File: src/rtl/sram_io_host_pkg.sv
// sram_io_host_pkg: shared encodings and default widths for the SRAM serial I/O host.
// Contents: CTRL phase codes, FSM state and phase enums, default widths, and helpers
// that map a phase to its CTRL code and tell whether the phase shifts a frame.
package sram_io_host_pkg;
   localparam int DEF_DATA_W  = 8;
   localparam int DEF_ADDR_W  = 10;
   localparam int DEF_TIMEOUT = 64;
   localparam logic [1:0] CTRL_SHIFT = 2'b00;
   localparam logic [1:0] CTRL_RD    = 2'b01;
   localparam logic [1:0] CTRL_WR    = 2'b11;
   typedef enum logic [2:0] {ST_IDLE, ST_BGNL, ST_CMD, ST_GAP, ST_SHIFT, ST_WAIT, ST_FIN} state_t;
   typedef enum logic [1:0] {PH_S, PH_W, PH_R, PH_D} phase_t;
   function automatic logic [1:0] phase_code(input phase_t p);
      return (p == PH_W) ? CTRL_WR : (p == PH_R) ? CTRL_RD : CTRL_SHIFT;
   endfunction
   function automatic logic phase_shifts(input phase_t p);
      return (p == PH_S) || (p == PH_D);
   endfunction
endpackage

File: src/rtl/sram_io_host_shreg.sv
// sram_io_host_shreg: parallel-load, LSB-first shifter with a saturating bit counter.
// Ports: CLK/RST (sync, active high); load captures din and clears the counter;
// shift moves the register right by one; bit_out is the current LSB;
// cnt is the number of shifts since load; tc flags cnt == W-1.
module sram_io_host_shreg
#(
   parameter int W = 18
) (
   input  logic                 CLK,
   input  logic                 RST,
   input  logic                 load,
   input  logic [W-1:0]         din,
   input  logic                 shift,
   output logic                 bit_out,
   output logic [$clog2(W)-1:0] cnt,
   output logic                 tc
);
   localparam int CW = $clog2(W);
   logic [W-1:0] sr;
   always_ff @(posedge CLK) begin
      if (RST) begin
         sr  <= '0;
         cnt <= '0;
      end else if (load) begin
         sr  <= din;
         cnt <= '0;
      end else if (shift) begin
         sr  <= sr >> 1;
         cnt <= tc ? cnt : cnt + 1'b1;
      end
   end
   assign bit_out = sr[0];
   assign tc      = cnt == CW'(W - 1);
endmodule

File: src/rtl/sram_io_host.sv
// sram_io_host: host-side serial master that runs write/read transactions on the SRAM serial link.
// Request side: REQ/WR/ADDR/WDATA in, BUSY/DONE/RDATA out.
// Link side: BGN, LOAD_N, CTRL, SI out; RDY, SO in. CLK is shared with the link; RST is sync, active high.
// Optional: define SRAM_IO_HOST_TIMEOUT_EN to add the RDY watchdog and the ERR output.
module sram_io_host
   import sram_io_host_pkg::*;
#(
   parameter int MEMORY_DATA_WIDTH = DEF_DATA_W,
   parameter int MEMORY_ADDR_WIDTH = DEF_ADDR_W,
   parameter int REG_BITS_WIDTH    = MEMORY_ADDR_WIDTH + MEMORY_DATA_WIDTH,
   parameter int TIMEOUT_CYCLES    = DEF_TIMEOUT
) (
   input  logic                         CLK,
   input  logic                         RST,
   input  logic                         REQ,
   input  logic                         WR,
   input  logic [MEMORY_ADDR_WIDTH-1:0] ADDR,
   input  logic [MEMORY_DATA_WIDTH-1:0] WDATA,
   output logic                         BUSY,
   output logic                         DONE,
   output logic [MEMORY_DATA_WIDTH-1:0] RDATA,
`ifdef SRAM_IO_HOST_TIMEOUT_EN
   output logic                         ERR,
`endif
   output logic                         BGN,
   output logic                         LOAD_N,
   output logic [1:0]                   CTRL,
   output logic                         SI,
   input  logic                         RDY,
   input  logic                         SO
);
   localparam int DW = MEMORY_DATA_WIDTH;
   localparam int RW = REG_BITS_WIDTH;
   if (TIMEOUT_CYCLES < 2) begin : g_bad_timeout
      $error("TIMEOUT_CYCLES must be at least 2");
   end
   state_t                         state, state_nx;
   phase_t                         phase, phase_nx;
   logic                           wr_q;
   logic [MEMORY_ADDR_WIDTH-1:0]   addr_q;
   logic [DW-1:0]                  wdata_q, rd_buf;
   logic                           sh_bit, sh_tc;
   logic [$clog2(RW)-1:0]          sh_cnt;
   logic                           timeout, to_q;
   // Only a write's first phase carries data; the read's phases send zeros with the address.
   sram_io_host_shreg #(.W(RW)) u_shreg (
      .CLK     (CLK),
      .RST     (RST),
      .load    (state == ST_CMD),
      .din     (RW'({addr_q, (phase == PH_S && wr_q) ? wdata_q : {DW{1'b0}}})),
      .shift   (state == ST_SHIFT),
      .bit_out (sh_bit),
      .cnt     (sh_cnt),
      .tc      (sh_tc)
   );
   always_ff @(posedge CLK) begin
      if (RST) begin
         state   <= ST_IDLE;
         phase   <= PH_S;
         wr_q    <= 1'b0;
         addr_q  <= '0;
         wdata_q <= '0;
         rd_buf  <= '0;
         RDATA   <= '0;
      end else begin
         state <= state_nx;
         phase <= phase_nx;
         if (state == ST_IDLE && REQ) begin
            wr_q    <= WR;
            addr_q  <= ADDR;
            wdata_q <= WDATA;
         end
         // SO shows the bit about to leave the controller, so sampling before each shift gathers DATA LSB first.
         if (state == ST_SHIFT && phase == PH_D && int'(sh_cnt) < DW)
            rd_buf <= {SO, rd_buf[DW-1:1]};
         if (state == ST_WAIT && RDY && phase == PH_D)
            RDATA <= rd_buf;
      end
   end
`ifdef SRAM_IO_HOST_TIMEOUT_EN
   localparam int TW = $clog2(TIMEOUT_CYCLES);
   logic [TW-1:0] wait_cnt;
   // The counter sits at zero outside WAIT, so it is already clear on every WAIT entry.
   always_ff @(posedge CLK) begin
      if (RST) begin
         wait_cnt <= '0;
         to_q     <= 1'b0;
      end else begin
         wait_cnt <= (state == ST_WAIT) ? wait_cnt + 1'b1 : '0;
         to_q     <= timeout;
      end
   end
   assign timeout = state == ST_WAIT && !RDY && wait_cnt == TW'(TIMEOUT_CYCLES - 1);
   assign ERR     = to_q;
`else
   assign timeout = 1'b0;
   assign to_q    = 1'b0;
`endif
   always_comb begin
      state_nx = state;
      phase_nx = phase;
      case (state)
         ST_IDLE:  if (REQ) begin
                      state_nx = ST_BGNL;
                      phase_nx = PH_S;
                   end
         ST_BGNL:  state_nx = ST_CMD;
         ST_CMD:   state_nx = ST_GAP;
         ST_GAP:   state_nx = phase_shifts(phase) ? ST_SHIFT : ST_WAIT;
         ST_SHIFT: state_nx = sh_tc ? ST_WAIT : ST_SHIFT;
         ST_WAIT:  if (RDY) begin
                      state_nx = (phase == PH_W || phase == PH_D) ? ST_FIN : ST_BGNL;
                      phase_nx = (phase == PH_S) ? (wr_q ? PH_W : PH_R) : (phase == PH_R) ? PH_D : phase;
                   end else if (timeout) begin
                      state_nx = ST_FIN;
                   end
         ST_FIN:   state_nx = ST_IDLE;
         default:  state_nx = ST_IDLE;
      endcase
   end
   assign BUSY   = state != ST_IDLE && state != ST_FIN;
   assign DONE   = state == ST_FIN;
   assign BGN    = (state == ST_FIN) ? !to_q : (state != ST_IDLE && state != ST_BGNL);
   assign LOAD_N = state != ST_CMD;
   assign CTRL   = (state inside {ST_CMD, ST_GAP, ST_SHIFT, ST_WAIT}) ? phase_code(phase) : CTRL_SHIFT;
   assign SI     = state == ST_SHIFT && sh_bit;
endmodule
File: config.mk
export PLATFORM = asap7
export DESIGN_NAME = sram_io_host
export DESIGN_NICKNAME = d
export VERILOG_FILES = /design/src/rtl/sram_io_host_pkg.sv /design/src/rtl/sram_io_host_shreg.sv /design/src/rtl/sram_io_host.sv
export SDC_FILE = /design/constraint.sdc
export NUM_CORES = 1
export LEC_CHECK = 0
export ABC_AREA = 1
export BUFFER_PORTS_ARGS = -buffer_cell BUFx2_ASAP7_75t_R
export CORE_MARGIN = 2
export CORE_UTILIZATION = 41
export CORNER = TC
export DETAILED_ROUTE_END_ITERATION = 8
export PLACE_DENSITY_LB_ADDON = 0.15
export SLEW_MARGIN = 15
export SYNTH_ARGS = -nofsm -noshare
export SYNTH_HDL_FRONTEND = slang
export SYNTH_HIERARCHICAL = 1
export SYNTH_MINIMUM_KEEP_SIZE = 0
export SYNTH_SLANG_ARGS = --single-unit
File: constraint.sdc
# times in ps, capacitances in fF
create_clock -name CLK -period 320 [get_ports CLK]
set_input_delay 32 -clock CLK [delete_from_list [all_inputs] [get_ports CLK]]
set_output_delay 32 -clock CLK [all_outputs]
set_load 1 [all_outputs]
* After elaboration in Yosys (flattened, before gate mapping)
Index checks and enable logic that the tools add are counted.
Cells by class: $add $sub $neg 1, $lt $le $gt $ge 1, eq/ne operators 16, reductions and logical operators 21, bitwise gates (word level) 1, muxes and demuxes 19
Operator list (count):
- 18-bit 2-to-1 mux | 2
- 3-bit case mux with 6 select lines | 1
- 2-bit 2-to-1 mux | 7
- 3-bit == test (second input constant) | 3
- 1-bit logical AND | 9
- 3-bit 2-to-1 mux | 3
- 8-bit 2-to-1 mux | 1
- 3-bit by 2-bit == test with 1-bit output (second input constant) | 2
- 3-bit by 2-bit inequality test with 1-bit output (second input constant) | 2
- 5-bit by 1-bit adder with 5-bit output (second input constant) | 1
- 5-bit == test (second input constant) | 1
- 5-bit by 4-bit less-than comparator with 1-bit output (second input constant) | 1
- 2-bit == test (second input constant) | 2
- 1-bit 2-to-1 mux | 4
- 2-bit inequality test (second input constant) | 2
- 2-bit case mux with 2 select lines | 1
- 2-bit AND reduction | 2
- 4-bit AND reduction | 1
- 2-bit nonzero test | 2
- 4-bit nonzero test | 1
- 3-bit by 1-bit == test with 1-bit output (second input constant) | 1
- 3-bit logical NOT | 1
- 3-bit by 1-bit inequality test with 1-bit output (second input constant) | 1
- 3-bit inequality test (second input constant) | 1
- 6 further kinds | 7
Storage, ports and cells: bits in registers 63, output and inout bits 15, logic and storage cells 68

* Longest topological paths before layout
Gate-level depths: netlist (run 1).
word-level depth 5, depth in mapped cells 8

* Hierarchy
The synthesis (run 1) kept the hierarchy.
By module, submodules not included:
- sram_io_host | area each 30.837 um^2, seq. area each 11.664 um^2, cells each 237, instances 1
- sram_io_host_shreg | area each 18.254 um^2, seq. area each 6.707 um^2, cells each 144, instances 1

* Worst setup path before layout (run 1)
No wires, ideal clock.
path type flip-flop to flip-flop, start register state[1], end register u_shreg.sr[1], setup slack 25.0 ps, library setup time 18.0 ps, data required time 302.0 ps, cell stages (with the launch flop) 9, arrival time 277.0 ps, path through DFFHQNx1 > INVx3 > NOR2x2 > NAND2x2 > INVx1 > NOR2x2 > INVx2 > AO22x1 > OA21x2
Between the ends: word-level cells in the longest chain between the ends 2
Ends and longest elaborated chain:
- start: declaration | RTL line sram_io_host.sv:37 | state_t state, state_nx;
- start signal: assignment | RTL line sram_io_host.sv:66 | state <= state_nx;
- 3-bit by 2-bit == test with 1-bit output or 3-bit == test (tied branches) | RTL line sram_io_host.sv:49, sram_io_host.sv:51
- 18-bit 2-to-1 mux or 2-bit nonzero test (tied branches)
- end signal: assignment | RTL line sram_io_host_shreg.sv:25 | sr <= din;
- end signal: assignment | RTL line sram_io_host_shreg.sv:28 | sr <= sr >> 1;
- end: declaration | RTL line sram_io_host_shreg.sv:19 | logic [W-1:0] sr;
Parallel ways exist; a longest one is shown, timed or not. A chain may end at the register's enable or synchronous reset.

* Worst setup path after layout (run 1)
start register state[2], end register u_shreg.sr[2]
The elaborated chain is that of the path after synthesis.

==> metrics.txt, run 1 <==
routed vias/inst=between 5 and 6; CP top delay family=simple AND/OR/NAND/NOR gates; Max Cap Viol=0; clock share of power=23.3%; cell repeated most along the worst path=NOR2x2; Fill cells=604; share of cells above drive strength 1=34.9%; Critical Path Stages=7; FF-to-FF path depth=7; H-tree depth=3; Yosys top cell area share=roughly 37%; NetSw=~0.22 mW; Slew Viols, Final=0; Flop pwr share=47.0%; Crit. End Element=flip-flop; Setup Fix Bufs, Post-CTS=0; Cell variety after synth=28; Post-synth top cells=63 x DFFHQNx1, 62 x INVx1, 44 x AOI21x1; Leak=a little under 50 nW; Yosys top cell by area=DFFHQNx1; min Tclk post-route=~290 ps; Critical Path Source Type=flip-flop; Worst Skew=about 3.3 ps; Max FO, Critical Path=9; final setup fails=0; routed len/inst=1.56 µm; die area=between 200 and 250 µm²; Crit path buffers/inverters=2; FP Rows=39; Synth Warn #=33; clock-pin slew on the worst setup and hold paths=between 15 and 20 ps; Die W=between 10 and 15 µm; Tot GR Track Use=between 4 and 5%; post-route ant nets=0; Synth Cell Area=a little under 50 µm²; clock buffer depth=2; 1st-iter DRT viols=58; Worst-Margin Slew=93.9 ps; Total Wirelength=roughly 810 µm; Largest stage delay, worst path=81 ps; #FFs+latches synth=63; largest cells by area after synthesis=DFFHQNx1 37%, AOI21x1 10%, OAI21x1 7.8%; Final nets=roughly 460; CP Launch Point=state[2]$_SDFFE_PP0P_; Congestion Overflow GR=0; drt first pass iters=3; Seq/Total Area, Yosys=between 30% and 40%; P per Cell Area=approximately 11000 nW/µm²; worst hold path stage count=4; Initial Util=approximately 43%; largest net degree at the start of global routing=39; final design utilization=between 40% and 50%; RSZ-0062 raised after global routing=false; IO Pins=39; CTS Buf Count=9; Worst Setup Path Type=reg -> reg; period utilization=between 90% and 100%; register area=between 15 and 20 µm²; Residual DRC=0; n_diodes=0; first-pass GRT wire length=approximately 1300 µm; DP HPWL=roughly 620 µm; Root Driver=BUFx4; switching share of total power=about 35%; worst min-delay path startpoint=ADDR[9]; CTS tree=done; Worst EP arrival=342 ps; area of the multi-input gates=25.0 µm²; worst r2r src=state[2]$_SDFFE_PP0P_; Post-Syn Nets=405; FFs w/ async S/R, synth=0%; Final Hold Fails=0; I/O Buffers=38; prevailing post-synth register cell=DFFHQNx1; hold crit path type=in -> reg; vias in the first global route=2854; P_int=0.402 mW; slowest cell on the critical path=DFFHQNx2; Die Ht=approximately 15 µm; GPL Wtd Cong=0.532; # clock sinks=63; crit-path cells=NOR2x2 -> NAND2x2 -> INVx1 -> NOR2x2 -> INVx2 -> AO22x1 -> OA21x2; Core ar.=approximately 110 µm²; Clock Latency Late Sink=62 ps; top-count cell post-synth=DFFHQNx1; Post-Syn Area per Cell=approximately 0.13 µm²; relative slew slack=70.6%; Vias=a little over 3000; status=completed; Setup TNS Final=0 ps; peak supply drop=about 4.5 mV; Layout area overhead=12.8%; CP Data Required Time=between 300 and 400 ps; synthesized netlist cell count=~380; fmax=3420 MHz; combinational power share=a little under 30%
==> stage by stage <==
stage	std cells	area [µm²]	worst slack, ps	power [mW]	hold slack (ps)
after CTS	519	55.4	11.4	0.629	5.83
final	519	55.4	27.9	0.624	8.17
after global placement	486	52.6	19.7	0.485	53.0
after global routing	519	55.4	11.1	0.647	3.39
after detailed placement	486	52.6	14.0	0.486	53.3
after floorplan	381	49.1	25.0	0.473	38.7
==> what timing repair did <==
item / in CTS / in global routing
hold buffers: 20 / 0
hold endpoints to repair: 20 / 0
resized for setup: 0 / 1
endpoints found under the setup margin: 0 / 5
==> placed cells by master, fill, tap and decap left out, types with 9 or more instances in the layout <==
cell       n
OAI21x1   33
AOI21x1   44
BUFx4      9
AND2x2    22
INVx1     62
BUFx2     59
OA21x2    30
NOR2x1    26
NAND2x1   17
AND3x1    11
AO22x1    14
DFFHQNx1  62
==> sequential cells by signal (all words and copies together) (netlist names) <==
signal / cells
phase: 2
rd_buf: 8
state: 3
u_shreg/cnt: 5
addr_q: 10
wr_q: 1
RDATA: 8
wdata_q: 8
u_shreg/sr: 18
==> power groups by stage <==
stage          Combinational (mW)  Clock (mW)  Sequential [mW]
2_1_floorplan               0.173           0            0.300
4_1_cts                     0.187       0.148            0.293
6_report                    0.185       0.146            0.293
5_1_grt                     0.197       0.156            0.295
3_5_place_dp                0.183           0            0.303
3_3_place_gp                0.183           0            0.302
==> routing by layer <==
layer	global-route usage [%]	wire length (µm)	vias to the layer above
M3	7.50	337	114
M6	0	0	0
M7	0	0	-
M5	2.43	37	0
M2	10.9	377	1555
M4	1.96	57	37
M1	-	-	1337
==> worst paths after layout <==
check                          endpoint  slack (ps)
max          u_shreg/sr[2]$_SDFFE_PP0P_          28
min              addr_q[9]$_SDFFE_PP0P_           8
max reg2reg  u_shreg/sr[2]$_SDFFE_PP0P_          28
min reg2reg     wdata_q[1]$_SDFFE_PP0P_          53
==> final cells by class <==
cell class                 count  share of cell area [%]
clock buffer                  12                    2.21
tap                           78                    4.11
multi-input combinational    229                    45.2
inverter                      70                    5.98
clock inverter                 1                   0.132
timing repair buffer          66                    9.21
sequential                    63                    33.2
==> tightest hold or removal path, delay by kind of cell <==
kind                   cells  cell delay, ps
buffers and inverters      2              32
AO/OA/AOI/OAI              2              20
==> cell families (layout without fill, tap and decap cells) <==
group	after synthesis	in the layout	synth area share [%]
AO/OA/AOI/OAI	123	123	29.0
AND/OR/NAND/NOR	104	104	21.3
buffers and inverters	89	149	11.6
flip-flops	63	63	37.4
XOR/XNOR	2	2	0.653
Note: power is estimated with default switching activity, not from simulation.
==> run 2, diff against run 1 <==
- CORE_ASPECT_RATIO: not set -> 1.2
==> run 2 against run 1 <==
Effect of this change: maximum frequency down 1.9%; power increased by 6.7%; cell area is 1.7% higher; register-to-register slack worse by 6 ps; clock power is 27% higher; non-clock buffer count is 2 higher; routed wire length increased by 1.4%; clock skew grew 0.35 ps; sequential power hardly changed; worst setup slack got worse by 5.8 ps; sequential share of layout area is 0.57 points lower; sequential cell count stayed put; critical path type unchanged.
==> metrics.txt, run 2 (same netlist as run 1, synthesis figures left out) <==
status=completed; Initial Util=42.6% (-0.40 points); Post-Layout Cell Count=532 (+2.5%); commonest non-fill, non-tap cells in the layout=62 x DFFHQNx1, 62 x INVx1, 61 x BUFx2; Critical Path Source Type=flip-flop; GPL Wtd Cong=0.538 (+1.2%); period utilization=93.1% (+1.8 points); NetSw=0.225 mW (+1.7%); Final nets=465 (+0.43%); GRT M2 Usage=10.5% (-0.40 points); Post-Place Worst Slack=10.5 ps (-3.49 ps); Root Driver=BUFx4; drt first pass iters=4 (+1); Flop pwr share=44.3% (-2.7 points); vias in the first global route=3006 (+5.3%); Residual DRC=0 (unchanged); Crit. End Element=flip-flop; Clock Latency Late Sink=62 ps (about the same); crit-path cells=NOR2x2 -> NAND2x2 -> INVx1 -> NOR2x2 -> INVx2 -> AO22x1 -> OA21x2; Final Hold Fails=0 (unchanged); routed len/inst=1.54 µm (-1.1%); Congestion Overflow GR=0 (unchanged); P per Cell Area=11800 nW/µm² (+4.9%); slowest cell on the critical path=DFFHQNx2; hold crit path type=in -> reg; Worst-Margin Slew=97.1 ps (+3.17 ps); Die Ht=16.0 µm (+7.0%); M2 wire length=364 µm (-3.4%); CP top delay family=simple AND/OR/NAND/NOR gates; n_diodes=0 (unchanged); Worst EP arrival=348 ps (+6 ps); final design utilization=48.8% (+0.39 points); Slew Viols, Final=0 (unchanged); I/O Buffers=38 (unchanged); IO Pins=39 (unchanged); Reg with most FFs=u_shreg/sr; Die W=14.0 µm (-6.4%); Max Cap Viol=0 (unchanged); P_int=0.441 mW (+9.5%); Top Registers=u_shreg/sr x18, addr_q x10; DP HPWL=626 µm (+0.63%); relative slew slack=69.7% (-0.99 points); share of cells above drive strength 1=35.7% (+0.73 points); Crit path buffers/inverters=2 (unchanged); gr busiest metal=M2; 1st-iter DRT viols=55 (-5.2%); Layout area overhead=14.8%; first-pass GRT wire length=1370 µm (+2.0%); clock-pin slew on the worst setup and hold paths=21 ps (about the same); fmax=3360 MHz (-1.9%); switching share of total power=33.8% (-1.7 points); Worst Skew=3.68 ps (+0.355 ps); Cell Count Post-Placement=495 (+1.9%); Largest stage delay, worst path=81 ps (about the same); number of flip-flops in the largest register=18 (unchanged); CTS tree=done; CTS Buf Count=9 (unchanged); die area=224 µm² (+0.16%); Setup TNS Final=0 ps (unchanged); cell repeated most along the worst path=NOR2x2; post-route ant nets=0 (unchanged); Vias=3065 (+0.72%); GRT M4 Usage=1.69% (-0.27 points); Power Total=0.665 mW (+6.7%); clock share of power=27.8% (+4.5 points); min Tclk post-route=298 ps (+5.76 ps); peak supply drop=4.91 mV (+9.5%); Total Wirelength=821 µm (+1.4%); routed vias/inst=5.76 (-1.7%); Worst Setup Path Type=reg -> reg; FP Rows=43 (+10%); RSZ-0062 raised after global routing=false; H-tree depth=3 (unchanged); Leak=50.6 nW (+2.1%); final setup margin=22.2 ps (-5.76 ps); combinational power share=27.9% (-1.8 points); Core ar.=115 µm² (+0.93%); Tot GR Track Use=4.66% (+0.050 points); M3 Use GR=8.34% (+0.84 points); clock buffer depth=2 (unchanged); # clock sinks=63 (unchanged); final setup fails=0 (unchanged); M3 Routed Length=378 µm (+12%); Max FO, Critical Path=9 (unchanged); CP Data Required Time=370 ps (about the same); largest net degree at the start of global routing=39 (unchanged); M4 wire len=40 µm (-30%)
## run 2: final timing paths
| path | from | end | slack, ps | cells past startpoint |
|---|---|---|---|---|
| max | state[2]$_SDFFE_PP0P_ | u_shreg/sr[5]$_SDFFE_PP0P_ | 22 | 7 |
| min | ADDR[3] | addr_q[3]$_SDFFE_PP0P_ | 7 | 4 |
| max reg2reg | state[2]$_SDFFE_PP0P_ | u_shreg/sr[5]$_SDFFE_PP0P_ | 22 | 7 |
| min reg2reg | wdata_q[0]$_SDFFE_PP0P_ | wdata_q[0]$_SDFFE_PP0P_ | 53 | 1 |
## run 2: area by class of cell
cell class                      instances  area, µm²
Clock buffer                           15       1.79
Clock inverter                          1     0.0729
Fill cell                             623       59.0
Inverter                               70       3.31
Multi-Input combinational cell        229       25.0
Sequential cell                        63       18.4
Tap cell                               86       2.51
Timing Repair Buffer                   68       5.26
## run 2: timing repair
action	in CTS	in global routing
hold buffers	21	0
endpoints found under the hold margin	24	0
gates resized for setup	0	1
setup buffers	0	0
endpoints found under the setup margin	0	6
## run 2: power by group through the flow
stage	Sequential, mW	Clock, mW	Combinational [mW]
after floorplan	0.300	0	0.173
after global placement	0.304	0	0.183
after detailed placement	0.305	0	0.183
after CTS	0.295	0.188	0.188
after global routing	0.296	0.196	0.197
final	0.295	0.185	0.186
## run 2: through the flow
step	cell area (µm²)	hold WS, ps
4_1_cts	56.3	5.26
2_1_floorplan	49.1	38.7
6_report	56.4	7.10
3_3_place_gp	52.9	52.9
3_5_place_dp	52.9	53.3
5_1_grt	56.4	3.43
## run 2: worst reg2reg max path, stage by stage, from the launching register on
cell and delay (ps):
DFFHQNx2 81, NOR2x2 30, NAND2x2 20, INVx1 38
NOR2x2 37, INVx2 32, AO22x1 27, OA21x2 21
## run 2: layer usage
metal | vias to the layer above | share of wire, %
M7 | - | 0
M6 | 2 | 0
M5 | 2 | 4.5
M4 | 33 | 4.9
M3 | 71 | 46
M2 | 1613 | 44
M1 | 1344 | -
==> run 3, diff against run 2 <==
==> constraint.sdc (replaced) <==
# times in ps, capacitances in fF
create_clock -name CLK -period 320 [get_ports CLK]
set_input_delay 80 -clock CLK [delete_from_list [all_inputs] [get_ports CLK]]
set_output_delay 80 -clock CLK [all_outputs]
set_load 1 [all_outputs]
==> run 3 against run 2 <==
Effect of this change: core utilization grew 0.051 points; hold slack gained 31 ps; register-to-register slack gained 13 ps; sequential power is essentially flat; cell area grew 0.10%; via count grew 2.0%; critical endpoint is now CTRL[1].
==> metrics.txt, run 3 (same netlist as run 1, synthesis figures left out) <==
largest net degree at the start of global routing=33 (-15%); Setup TNS Final=0 ps (unchanged); CTS Buf Count=9 (unchanged); Vias=3125 (+2.0%); dpl cell area=53.0 µm² (+0.17%); Die W=14.0 µm (unchanged); Post-Place Worst Slack=8.45 ps (-2.08 ps); final design utilization=48.9% (+0.051 points); Tot GR Track Use=4.68% (+0.020 points); routed vias/inst=5.91 (+2.5%); routed len/inst=1.57 µm (+1.5%); vias in the first global route=2933 (-2.4%); post-route ant nets=0 (unchanged); period utilization=98.9% (+5.8 points); status=completed; CTS hold repair buffers=0 (-100%); Fill cells=624 (+0.16%); CTS tree=done; share of cells above drive strength 1=36.3% (+0.69 points); drt first pass iters=3 (-1); I/O Buffers=38 (unchanged); Worst EP arrival=237 ps (-112 ps); Crit. End Element=primary output; commonest non-fill, non-tap cell in the layout=DFFHQNx1; # clock sinks=63 (unchanged); clock buffer depth=2 (unchanged); commonest non-fill, non-tap cells in the layout=61 x DFFHQNx1, 60 x INVx1, 44 x AOI21x1; final setup fails=0 (unchanged); Leak=52.5 nW (+3.7%); area of the multi-input gates=25.3 µm² (+1.2%); Clock Latency Late Sink=62 ps (about the same); Die Ht=16.0 µm (unchanged); peak supply drop=4.77 mV (-2.9%); Final Hold Fails=0 (unchanged); Top Registers=u_shreg/sr x18, addr_q x10; IO Pins=39 (unchanged); Crit path buffers/inverters=3 (+1); Residual DRC=0 (unchanged); P per Cell Area=11600 nW/µm² (-1.5%); Worst Setup Path Type=reg -> out; Initial Util=42.6% (unchanged); fin area=56.4 µm² (+0.10%); DP HPWL=633 µm (+1.1%); Critical Path Source Type=flip-flop; RSZ-0062 raised after global routing=true; Total Wirelength=829 µm (+0.97%); 1st-iter DRT viols=45 (-18%); crit-path cells=INVx2 -> NAND2x2 -> AND2x4 -> INVx2 -> AND3x1 -> BUFx3; Final nets=462 (-0.65%); hold crit path type=in -> reg; Core ar.=115 µm² (unchanged); register area=18.4 µm² (about the same); fmax=3160 MHz (-5.9%); Largest stage delay, worst path=77 ps (-5 ps); Reg with most FFs=u_shreg/sr; Worst-Margin Slew=112 ps (+15.0 ps); die area=224 µm² (unchanged); relative slew slack=65.0% (-4.7 points); Max FO, Critical Path=5 (-4); first-pass GRT wire length=1380 µm (+0.44%); GPL Wtd Cong=0.543 (+1.0%); cell repeated most along the worst path=INVx2; min Tclk post-route=317 ps (+18.7 ps); Slew Viols, Final=0 (unchanged); H-tree depth=3 (unchanged); slowest cell on the critical path=DFFHQNx2; Max Cap Viol=0 (unchanged); Congestion Overflow GR=0 (unchanged); n_diodes=0 (unchanged); CP Data Required Time=240 ps (-130 ps); CP top delay family=flip-flops; Worst Skew=4.14 ps (+0.452 ps); clock-pin slew on the worst setup and hold paths=22 ps (+2 ps); FP Rows=43 (unchanged); Layout area overhead=14.9%; final setup margin=3.47 ps (-18.7 ps); Root Driver=BUFx4; number of flip-flops in the largest register=18 (unchanged)
## run 3: layout make-up
| cell class | instances | share of cell area, % |
|---|---|---|
| clock buffer | 13 | 2.22 |
| clock inverter | 3 | 0.388 |
| inverter | 70 | 5.92 |
| multi-input combinational | 229 | 44.9 |
| sequential | 63 | 32.6 |
| tap | 86 | 4.45 |
| timing repair buffer | 65 | 9.54 |
## run 3: path summary, 6_finish.rpt
| path | start | endpoint | slack (ps) | cells past startpoint |
|---|---|---|---|---|
| setup / recovery | state[2]$_SDFFE_PP0P_ | CTRL[1] | 3 | 6 |
| hold / removal | WDATA[4] | wdata_q[4]$_SDFFE_PP0P_ | 38 | 3 |
| setup reg to reg | state[2]$_SDFFE_PP0P_ | u_shreg/sr[1]$_SDFFE_PP0P_ | 35 | 8 |
| hold reg to reg | wdata_q[2]$_SDFFE_PP0P_ | wdata_q[2]$_SDFFE_PP0P_ | 53 | 1 |
## run 3: per-stage QoR
stage | hold WS, ps | instances | power, mW
finish | 38.3 | 529 | 0.656
global route | 35.1 | 529 | 0.681
global placement | 53.0 | 496 | 0.490
detailed placement | 53.4 | 496 | 0.491
floorplan | 51.4 | 381 | 0.473
CTS | 37.1 | 521 | 0.651
## run 3: worst reg2reg max path, stage delays in order, from the launching register on
cell,delay [ps]
DFFHQNx2,77
BUFx3,30
NOR2x2,19
NAND2x2,18
INVx2,23
NOR2x2,28
INVx2,29
AO22x1,27
OA21x2,21
## run 3: per-layer routing
metal	up-vias	GRT usage (%)	routed length (µm)
M4	33	2.13	58
M5	0	1.96	32
M7	-	0	0
M3	95	8.23	375
M6	0	0	0
M2	1659	10.7	362
M1	1338	-	-
## run 3: timing repair
| action | in CTS | in global routing |
|---|---|---|
| gates resized for setup | 8 | 4 |
| pin swaps | 2 | 4 |
| setup endpoints to repair | 5 | 11 |
| setup buffers | 9 | 8 |
## run 3: where the power goes
part | switching [mW] | total, mW | internal, mW
logic | 0.128 | 0.211 | 0.0828
registers | 0.0203 | 0.292 | 0.271
clock network | 0.0841 | 0.153 | 0.0689
total | 0.233 | 0.656 | 0.423
